[config.mk]
export PLATFORM = asap7
export DESIGN_NAME = microwave_controller
export DESIGN_NICKNAME = d
export VERILOG_FILES = /design/src/rtl/microwave_controller_pkg.sv /design/src/rtl/microwave_controller_button_sync.sv /design/src/rtl/microwave_controller.sv
export SDC_FILE = /design/constraint.sdc
export NUM_CORES = 1
export LEC_CHECK = 0
export BUFFER_PORTS_ARGS = -buffer_cell BUFx2_ASAP7_75t_R
export CORE_ASPECT_RATIO = 1.75
export CORE_MARGIN = 1
export CORE_UTILIZATION = 55
export CORNER = BC
export CTS_BUF_LIST = BUFx8_ASAP7_75t_R
export CTS_CLUSTER_SIZE = 40
export DETAILED_ROUTE_END_ITERATION = 8
export GPL_TIMING_DRIVEN = 1
export PLACE_DENSITY = 0.78
export SYNTH_ARGS = -nofsm -noshare
export SYNTH_HDL_FRONTEND = slang
export SYNTH_SLANG_ARGS = --single-unit
[constraint.sdc]
# times in ps, capacitances in fF
create_clock -name clock -period 200 [get_ports clock]
set_input_delay 30 -clock clock [delete_from_list [all_inputs] [get_ports clock]]
set_output_delay 30 -clock clock [all_outputs]
set_load 0.5 [all_outputs]
[src/rtl/microwave_controller_pkg.sv]
// Shared definitions for the microwave countdown sequencer.
//   state_t        : controller states
//   MAX_DIGITS     : number of keypad digits the timer holds (M:SS)
//   BCD_MAX        : largest legal keypad digit
//   digit_accepted : true when a keypad digit may be shifted into the timer
package microwave_controller_pkg;

    typedef enum logic [2:0] {
        S_IDLE  = 3'd0,
        S_ENTRY = 3'd1,
        S_COOK  = 3'd2,
        S_PAUSE = 3'd3,
        S_DONE  = 3'd4
    } state_t;

    localparam logic [1:0] MAX_DIGITS = 2'd3;
    localparam logic [3:0] BCD_MAX    = 4'd9;

    function automatic logic digit_accepted(input logic [3:0] digit, input logic [1:0] count);
        return (digit <= BCD_MAX) && (count < MAX_DIGITS);
    endfunction

endpackage

[src/rtl/microwave_controller_button_sync.sv]
// Two-flop synchroniser with single-cycle edge pulse for an asynchronous input.
//   clock       : system clock
//   clrn        : asynchronous active-low reset (flops load RESET_LEVEL)
//   raw         : asynchronous input
//   pulse       : one-cycle pulse on the selected edge of the synchronised level
// FALLING=1 selects the falling edge (active-low buttons), otherwise rising edge.
module microwave_controller_button_sync #(
    parameter logic RESET_LEVEL = 1'b0,
    parameter bit   FALLING     = 1'b0
) (
    input  logic clock,
    input  logic clrn,
    input  logic raw,
    output logic pulse
);

    logic meta;
    logic sync;
    logic sync_d;

    always_ff @(posedge clock or negedge clrn) begin
        if (!clrn) begin
            meta   <= RESET_LEVEL;
            sync   <= RESET_LEVEL;
            sync_d <= RESET_LEVEL;
        end else begin
            meta   <= raw;
            sync   <= meta;
            sync_d <= sync;
        end
    end

    // Pulse is decoded from registered signals only, so the consumer acts on
    // the third clock edge after the raw input changes.
    always_comb begin
        if (FALLING) pulse = sync_d & ~sync;
        else         pulse = sync & ~sync_d;
    end

endmodule

[src/rtl/microwave_controller.sv]
// Min:sec countdown sequencer for the microwave oven.
//   clock        in  : system clock, rising edge
//   clrn         in  : asynchronous active-low reset
//   keypad_valid in  : async level, rising edge presents a digit on keypad_data
//   keypad_data  in  : BCD digit, stable while keypad_valid is high
//   startn       in  : async active-low start button
//   stopn        in  : async active-low stop/clear button
//   door_closed  in  : 1 = door closed
//   timer_zero   in  : timer shows 0:00
//   timer_loadn  out : active-low one-cycle shift-load strobe
//   timer_clrn   out : active-low timer clear
//   timer_en     out : one-cycle decrement enable (once per TICK_DIV cycles in COOK)
//   timer_data   out : digit presented with timer_loadn
//   mag_on       out : magnetron enable
//   done         out : cook-complete indicator, high for DONE_CYCLES cycles
// All outputs are registered.
module microwave_controller
    import microwave_controller_pkg::*;
#(
    parameter int unsigned TICK_DIV    = 50_000_000,
    parameter int unsigned DONE_CYCLES = 100
) (
    input  logic       clock,
    input  logic       clrn,
    input  logic       keypad_valid,
    input  logic [3:0] keypad_data,
    input  logic       startn,
    input  logic       stopn,
    input  logic       door_closed,
    input  logic       timer_zero,
    output logic       timer_loadn,
    output logic       timer_clrn,
    output logic       timer_en,
    output logic [3:0] timer_data,
    output logic       mag_on,
    output logic       done
);

    localparam int unsigned PW = (TICK_DIV > 1) ? $clog2(TICK_DIV) : 1;
    localparam int unsigned DW = (DONE_CYCLES > 1) ? $clog2(DONE_CYCLES) : 1;
    localparam logic [PW-1:0] PRE_LAST  = PW'(TICK_DIV - 1);
    localparam logic [DW-1:0] DONE_LAST = DW'(DONE_CYCLES - 1);

    logic key_p;
    logic start_p;
    logic stop_p;
    logic door_meta;
    logic door_sync;

    state_t        state,        state_nxt;
    logic [1:0]    digit_cnt,    digit_cnt_nxt;
    logic [PW-1:0] prescaler,    prescaler_nxt;
    logic [DW-1:0] done_cnt,     done_cnt_nxt;
    logic          loadn_nxt;
    logic          clrn_nxt;
    logic          en_nxt;
    logic [3:0]    data_nxt;
    logic          mag_nxt;
    logic          done_nxt;
    logic          key_ok;

    microwave_controller_button_sync #(
        .RESET_LEVEL (1'b0),
        .FALLING     (1'b0)
    ) u_key_sync (
        .clock (clock),
        .clrn  (clrn),
        .raw   (keypad_valid),
        .pulse (key_p)
    );

    microwave_controller_button_sync #(
        .RESET_LEVEL (1'b1),
        .FALLING     (1'b1)
    ) u_start_sync (
        .clock (clock),
        .clrn  (clrn),
        .raw   (startn),
        .pulse (start_p)
    );

    microwave_controller_button_sync #(
        .RESET_LEVEL (1'b1),
        .FALLING     (1'b1)
    ) u_stop_sync (
        .clock (clock),
        .clrn  (clrn),
        .raw   (stopn),
        .pulse (stop_p)
    );

    // Door only needs its level; resets to "open" so nothing can cook
    // before the synchroniser has filled.
    always_ff @(posedge clock or negedge clrn) begin
        if (!clrn) begin
            door_meta <= 1'b0;
            door_sync <= 1'b0;
        end else begin
            door_meta <= door_closed;
            door_sync <= door_meta;
        end
    end

    always_ff @(posedge clock or negedge clrn) begin
        if (!clrn) begin
            state       <= S_IDLE;
            digit_cnt   <= '0;
            prescaler   <= '0;
            done_cnt    <= '0;
            timer_loadn <= 1'b1;
            timer_clrn  <= 1'b0;
            timer_en    <= 1'b0;
            timer_data  <= '0;
            mag_on      <= 1'b0;
            done        <= 1'b0;
        end else begin
            state       <= state_nxt;
            digit_cnt   <= digit_cnt_nxt;
            prescaler   <= prescaler_nxt;
            done_cnt    <= done_cnt_nxt;
            timer_loadn <= loadn_nxt;
            timer_clrn  <= clrn_nxt;
            timer_en    <= en_nxt;
            timer_data  <= data_nxt;
            mag_on      <= mag_nxt;
            done        <= done_nxt;
        end
    end

    always_comb begin
        state_nxt     = state;
        digit_cnt_nxt = digit_cnt;
        prescaler_nxt = prescaler;
        done_cnt_nxt  = done_cnt;
        loadn_nxt     = 1'b1;
        clrn_nxt      = 1'b1;
        en_nxt        = 1'b0;
        data_nxt      = timer_data;
        key_ok        = key_p && digit_accepted(keypad_data, digit_cnt);

        unique case (state)
            S_IDLE: begin
                if (key_ok) begin
                    data_nxt      = keypad_data;
                    loadn_nxt     = 1'b0;
                    digit_cnt_nxt = digit_cnt + 2'd1;
                    state_nxt     = S_ENTRY;
                end
            end

            S_ENTRY: begin
                // stop wins over a simultaneous start or key
                if (stop_p) begin
                    clrn_nxt      = 1'b0;
                    digit_cnt_nxt = '0;
                    state_nxt     = S_IDLE;
                end else if (start_p && door_sync && !timer_zero) begin
                    prescaler_nxt = '0;
                    state_nxt     = S_COOK;
                end else if (key_ok) begin
                    data_nxt      = keypad_data;
                    loadn_nxt     = 1'b0;
                    digit_cnt_nxt = digit_cnt + 2'd1;
                end
            end

            S_COOK: begin
                // timer_zero beats door open beats stop
                if (timer_zero) begin
                    done_cnt_nxt = '0;
                    state_nxt    = S_DONE;
                end else if (!door_sync || stop_p) begin
                    state_nxt = S_PAUSE;
                end else if (prescaler == PRE_LAST) begin
                    prescaler_nxt = '0;
                    en_nxt        = 1'b1;
                end else begin
                    prescaler_nxt = prescaler + 1'b1;
                end
            end

            S_PAUSE: begin
                // prescaler is left untouched so a resume keeps the partial second
                if (stop_p) begin
                    clrn_nxt      = 1'b0;
                    digit_cnt_nxt = '0;
                    state_nxt     = S_IDLE;
                end else if (start_p && door_sync) begin
                    state_nxt = S_COOK;
                end
            end

            S_DONE: begin
                if (stop_p || done_cnt == DONE_LAST) begin
                    digit_cnt_nxt = '0;
                    state_nxt     = S_IDLE;
                end else begin
                    done_cnt_nxt = done_cnt + 1'b1;
                end
            end

            default: begin
                state_nxt = S_IDLE;
            end
        endcase

        // Moore outputs follow the state being entered so they line up with it
        mag_nxt  = (state_nxt == S_COOK);
        done_nxt = (state_nxt == S_DONE);
    end

endmodule

# --- Word-level counts from Yosys, hierarchy flattened ---
# Cells that the tools add are included.
word_totals:
  register_bits: 58
  input_bits: 11
  output_inout_bits: 9
  wordCells: 106
classes:
  add_sub_neg: 3
  magnitude_cmp: 2
  eq_ne: 18
  mux: 38
  bitwise: 6
  reduce_logical: 18
ops:
  columns: ["cell", "n"]
  rows:
  - ["2-to-1 mux 26 bit", 5]
  - ["one-hot mux 26 bit (2 select lines)", 1]
  - ["adder 26 x 1 -> 26 bit (second input constant)", 1]
  - ["equality test 26 bit (second input constant)", 1]
  - ["2-to-1 mux 3 bit", 8]
  - ["!= test 2 bit (second input constant)", 9]
  - ["one-hot mux 3 bit (5 select lines)", 1]
  - ["2-to-1 mux 7 bit", 2]
  - ["one-hot mux 7 bit (2 select lines)", 1]
  - ["2-to-1 mux 4 bit", 3]
  - ["2-to-1 mux 2 bit", 5]
  - ["equality test 3 x 2 -> 1 bit (second input constant)", 3]
  - ["2-to-1 mux 1 bit", 9]
  - ["one-hot mux 2 bit (4 select lines)", 1]
  - ["one-hot mux 4 bit (2 select lines)", 1]
  - ["adder 7 x 1 -> 7 bit (second input constant)", 1]
  - ["equality test 7 bit (second input constant)", 1]
  - ["equality test 3 bit (second input constant)", 2]
  - ["AND reduction 3 bit", 2]
  - ["nonzero test 2 bit", 3]
  - ["AND reduction 5 bit", 1]
  - ["<= comparator 4 bit (second input constant)", 1]
  - ["logical AND 1 bit", 4]
  - ["AND reduction 4 bit", 1]
  - ["other kinds (12)", 18]

# --- Logic depth before layout (Yosys ltp) ---
logic_depth:
  ltp_word: 8
  mapped_depth: 8
  depth_no_buf: 6

# --- Cells and area by module ---
# A second synthesis with hierarchy kept.
hier_totals:
  hier_cells: 288
  hier_area_um2: 43.186
by_module_without_submodules:
  columns: ["module", "instances", "cells_per_inst", "area_each_um2", "seq_area_each_um2"]
  rows:
  - ["microwave_controller", 1, 267, 38.812, 18.196]
  - ["microwave_controller_button_sync", 3, 7, 1.458, 1.137]

# --- Worst setup path after synthesis ---
# Ideal clock, no wire load.
synth_timing:
  kind: "register to register"
  startpoint: "register prescaler[2]"
  endpoint: "register prescaler[21]"
  arrival_time_ps: 205.8
  required_time_ps: 184.5
  path_slack_ps: -21.3
  path_stages_with_launch: 7
  path_buffers: 1
  period_less_slack_ps: 221.3
  path_cell_list: "DFFASRHQNx1 OR5x1 OR3x2 BUFx4f OR3x1 OR3x1 AOI22x1"
synth_between:
  elab_chain_cells: 5
  word_cells_on_any_way: 6
  classes_between: "add/sub (1); eq/ne (1); mux (4)"
synth_rtl:
  columns: ["item", "line_no", "source"]
  rows:
  - ["from (decl)", "microwave_controller.sv:52", "logic [PW-1:0] prescaler, prescaler_nxt;"]
  - ["from (signal assigned)", "microwave_controller.sv:119", "prescaler <= prescaler_nxt;"]
  - ["adder 26 x 1 -> 26 bit / equality test 26 bit (equally long branches)", "microwave_controller.sv:178, microwave_controller.sv:174", null]
  - ["2-to-1 mux 26 bit *", "microwave_controller.sv:174", "end else if (prescaler == PRE_LAST) begin"]
  - ["2-to-1 mux 26 bit *", "microwave_controller.sv:172", "end else if (!door_sync || stop_p) begin"]
  - ["2-to-1 mux 26 bit *", "microwave_controller.sv:169", "if (timer_zero) begin"]
  - ["one-hot mux 26 bit (2 select lines) *", "microwave_controller.sv:141", "unique case (state)"]
# Mark *: on every way between the ends. The rest lies on a longest branch, timed or not. The select of a mux whose other input is x is not followed.
# A chain may end at the register's enable or synchronous reset.

# --- Worst setup path in the final report ---
layout_timing:
  startpoint: "register prescaler[2]"
  endpoint: "register prescaler[22]"
# Same word-level chain as after synthesis.

==> out/results.ini <==
[flow_run]
maxCapViolCount = 0

[floorplan]
ios = 20
die-area_um2 = 125.5
die_h_um = 14.09
rows = 44
fp.dieW_um = 8.906
initial_core_util = 0.5635
core_um2 = 81.47

[sta]
max_freq_ghz = 4.793
setup_viol = 12
report.final.hold_viol_count = 0
fin_crit_sh = 1.043
setup_tns_ps = -35.15
fin_crit_ps = 208.7
max_slew.worst_pin.slew_ps = 59.71
layout_setup_ws_ps = -8.657
worst_slew_margin_rel = 0.8134
fin_worst_skew_ps = 2.564
slew_viol_final = 0
hold-worst-slack_ps = 0.3513
rsz0062_at_grt = true

[run_status]
violations = setup timing
status = finished with violations

[global_routing]
grt_overflow = 0
grt_pass1_vias = 3643
grt_pass1_wl_um = 1664
grt_usage = 0.1064
grt_max_degree = 25

[place]
pre_cts_ws_ps = -17.30
port-buffer-count = 19
dp.cells = 538
dp_hpwl_um = 771.9
place.gp.congestion = 0.5693

[synthesis]
syn_area_per_cell_um2 = 0.1426
synth.most_common_cell = DFFASRHQNx1
syn_area_um2 = 45.91
postSynth.asyncResetShare = 1.000
synthTopCellsByCount = DFFASRHQNx1 (57), INVx1 (43), OR3x1 (27), AND3x1 (25), AO21x1 (20)
synthCells = 322
yosys_warnings = 1
yosysSeqAreaShare = 0.4706
ys.flop_type = DFFASRHQNx1
synth-seq-cells = 57
synth.area.top_cells = DFFASRHQNx1 (47%), OR3x1 (5.1%), AND3x1 (4.8%)
synth_largest_area_cell = DFFASRHQNx1
yosysUniqueCellTypes = 35
yosys.area.top_type_share = 0.4706

[final_layout]
drive_above_1_share = 0.3620
antennaDiodeCount = 0
final_core_util = 0.7695
final_cells = 577
fin_nets = 495
syn_to_final_growth_pct = 36.55

[critical_path]
crit_path_end_kind = flip-flop
rr_startpoint = prescaler[2]
r2r_cells = 5
path_common_cell = OR5x1
max_stage_delay_ps = 43
cp.required_ps = 235
critPathKind = reg2reg
crit_fanout = 6
startpoint_type = flip-flop
crit_path_top_delay_cell = DFFASRHQNx1
timing.rr.end = prescaler[22]
arrival_ps = 243
crit_buf_inv = 0
r2r_slack_ps = -9
cp_cell_sequence = OR5x1, OR3x2, OR5x1, OR2x2, OA211x2
crit_family = simple AND/OR/NAND/NOR gates

[worst_hold_path]
hold_path_class = in2reg
hp-start = keypad_valid
hold_end = u_key_sync.meta
min_path_cells = 2

[clock_network]
numCtsBuffers = 9
cts_max_path_buffers = 2
cts_tree = built
clkTransAtPathRegs_ps = 12
h-tree-depth = 3
clk_latency_ps = 40
cts-root-buf = BUFx8
cts_sinks = 57

[route]
first_iter_violations = 97
dr_total_vias = 3861
vias_per_cell = 6.692
wl_per_cell_um = 1.854
drtPass1Iterations = 4
routed_wirelength_um = 1070
drc = 0
detail-route-antenna-nets = 0

[power]
pwr_density_cell_nw_per_um2 = 22070
power_leakage_nw = 35.13
ir_drop_v = 0.006333

==> layer usage <==
| layer | global-route usage | vias up | wire length (um) |
|---|---|---|---|
| M1 | - | 1423 | - |
| M2 | 0.1792 | 2138 | 301 |
| M3 | 0.2664 | 249 | 644 |
| M4 | 0.01869 | 51 | 77 |
| M5 | 0.04462 | 0 | 47 |
| M6 | 0 | 0 | 0 |
| M7 | 0 | - | 0 |
==> metrics by stage <==
stage	instance area [um2]	power, mW
6_report	62.69	1.383
3_3_place_gp	57.28	0.9456
4_1_cts	60.97	1.370
5_1_grt	62.69	1.421
2_1_floorplan	48.55	0.8053
3_5_place_dp	57.28	0.9542
==> power by group <==
part / switching, mW / total [mW] / internal (mW)
Combinational: 0.232 / 0.459 / 0.227
Clock: 0.186 / 0.406 / 0.220
Sequential: 0.0659 / 0.518 / 0.452
Total: 0.484 / 1.38 / 0.899
==> flip-flops by register name (all words and copies together) (netlist names), 2 cells and up <==
register and count:
digit_cnt 2, done_cnt 7, prescaler 26, state 2, timer_data 4
==> cell type report <==
type                       instances  area [um2]
tie                               57       2.493
clock inverter                     7      0.5395
inverter                          45       2.041
timing repair buffer             105       9.302
multi-input combinational        209       22.57
tap                               88       2.566
fill                             398       18.78
sequential                        57       21.61
clock buffer                       9       1.575
==> placed cells by master, fill, tap and decap left out, drive strengths merged <==
cell and instances:
OR2 12, DFFASRHQN 57, AND3 25, AOI21 5, TIEHI 57, NOR2 18, NAND2 8, OR4 19
AOI211 5, OR5 4, AO211 2, BUF 114, AND5 7, OR3 31, AND4 10, OAI21 12
NOR3 4, AO22 1, AND2 5, AO32 2, AO21 20, OA33 2, INV 52, OA211 8
OA21 6, AOI22 2, XNOR2 1
==> worst max-delay path by stage <==
stage	start	to	slack [ps]	cells after the start
global route	prescaler[2]	prescaler[22]	-11	5
CTS	prescaler[2]	prescaler[22]	-5	5
detailed placement	prescaler[2]	prescaler[21]	-17	6
global placement	prescaler[2]	prescaler[21]	-15	6
finish	prescaler[2]	prescaler[22]	-9	5
floorplan	prescaler[0]	prescaler[25]	-17	6
==> cells by family (layout without fill, tap and decap cells) <==
| logic type | Yosys count | in the layout | share of synthesized area |
|---|---|---|---|
| flops | 57 | 57 | 0.4706 |
| buf+inv | 57 | 166 | 0.06796 |
| other cells | 1 | 57 | 0.0009527 |
| xor+xnor | 1 | 1 | 0.003493 |
| simple gates | 142 | 143 | 0.2953 |
| compound gates | 64 | 65 | 0.1616 |
==> worst register-to-register path, stage by stage (launching register included) <==
cell and delay (ps):
DFFASRHQNx1 43, OR5x1 41, OR3x2 36, OR5x1 38, OR2x2 20, OA211x2 26
==> timing repair <==
item	in CTS	in global routing
pin swaps	11	25
setup buffers	8	5
gates cloned	4	0
endpoints found under the setup margin	23	24
gates resized for setup	5	11
hold buffers	5	1
hold endpoints to repair	16	1
Power figures use the tool's default switching activity.
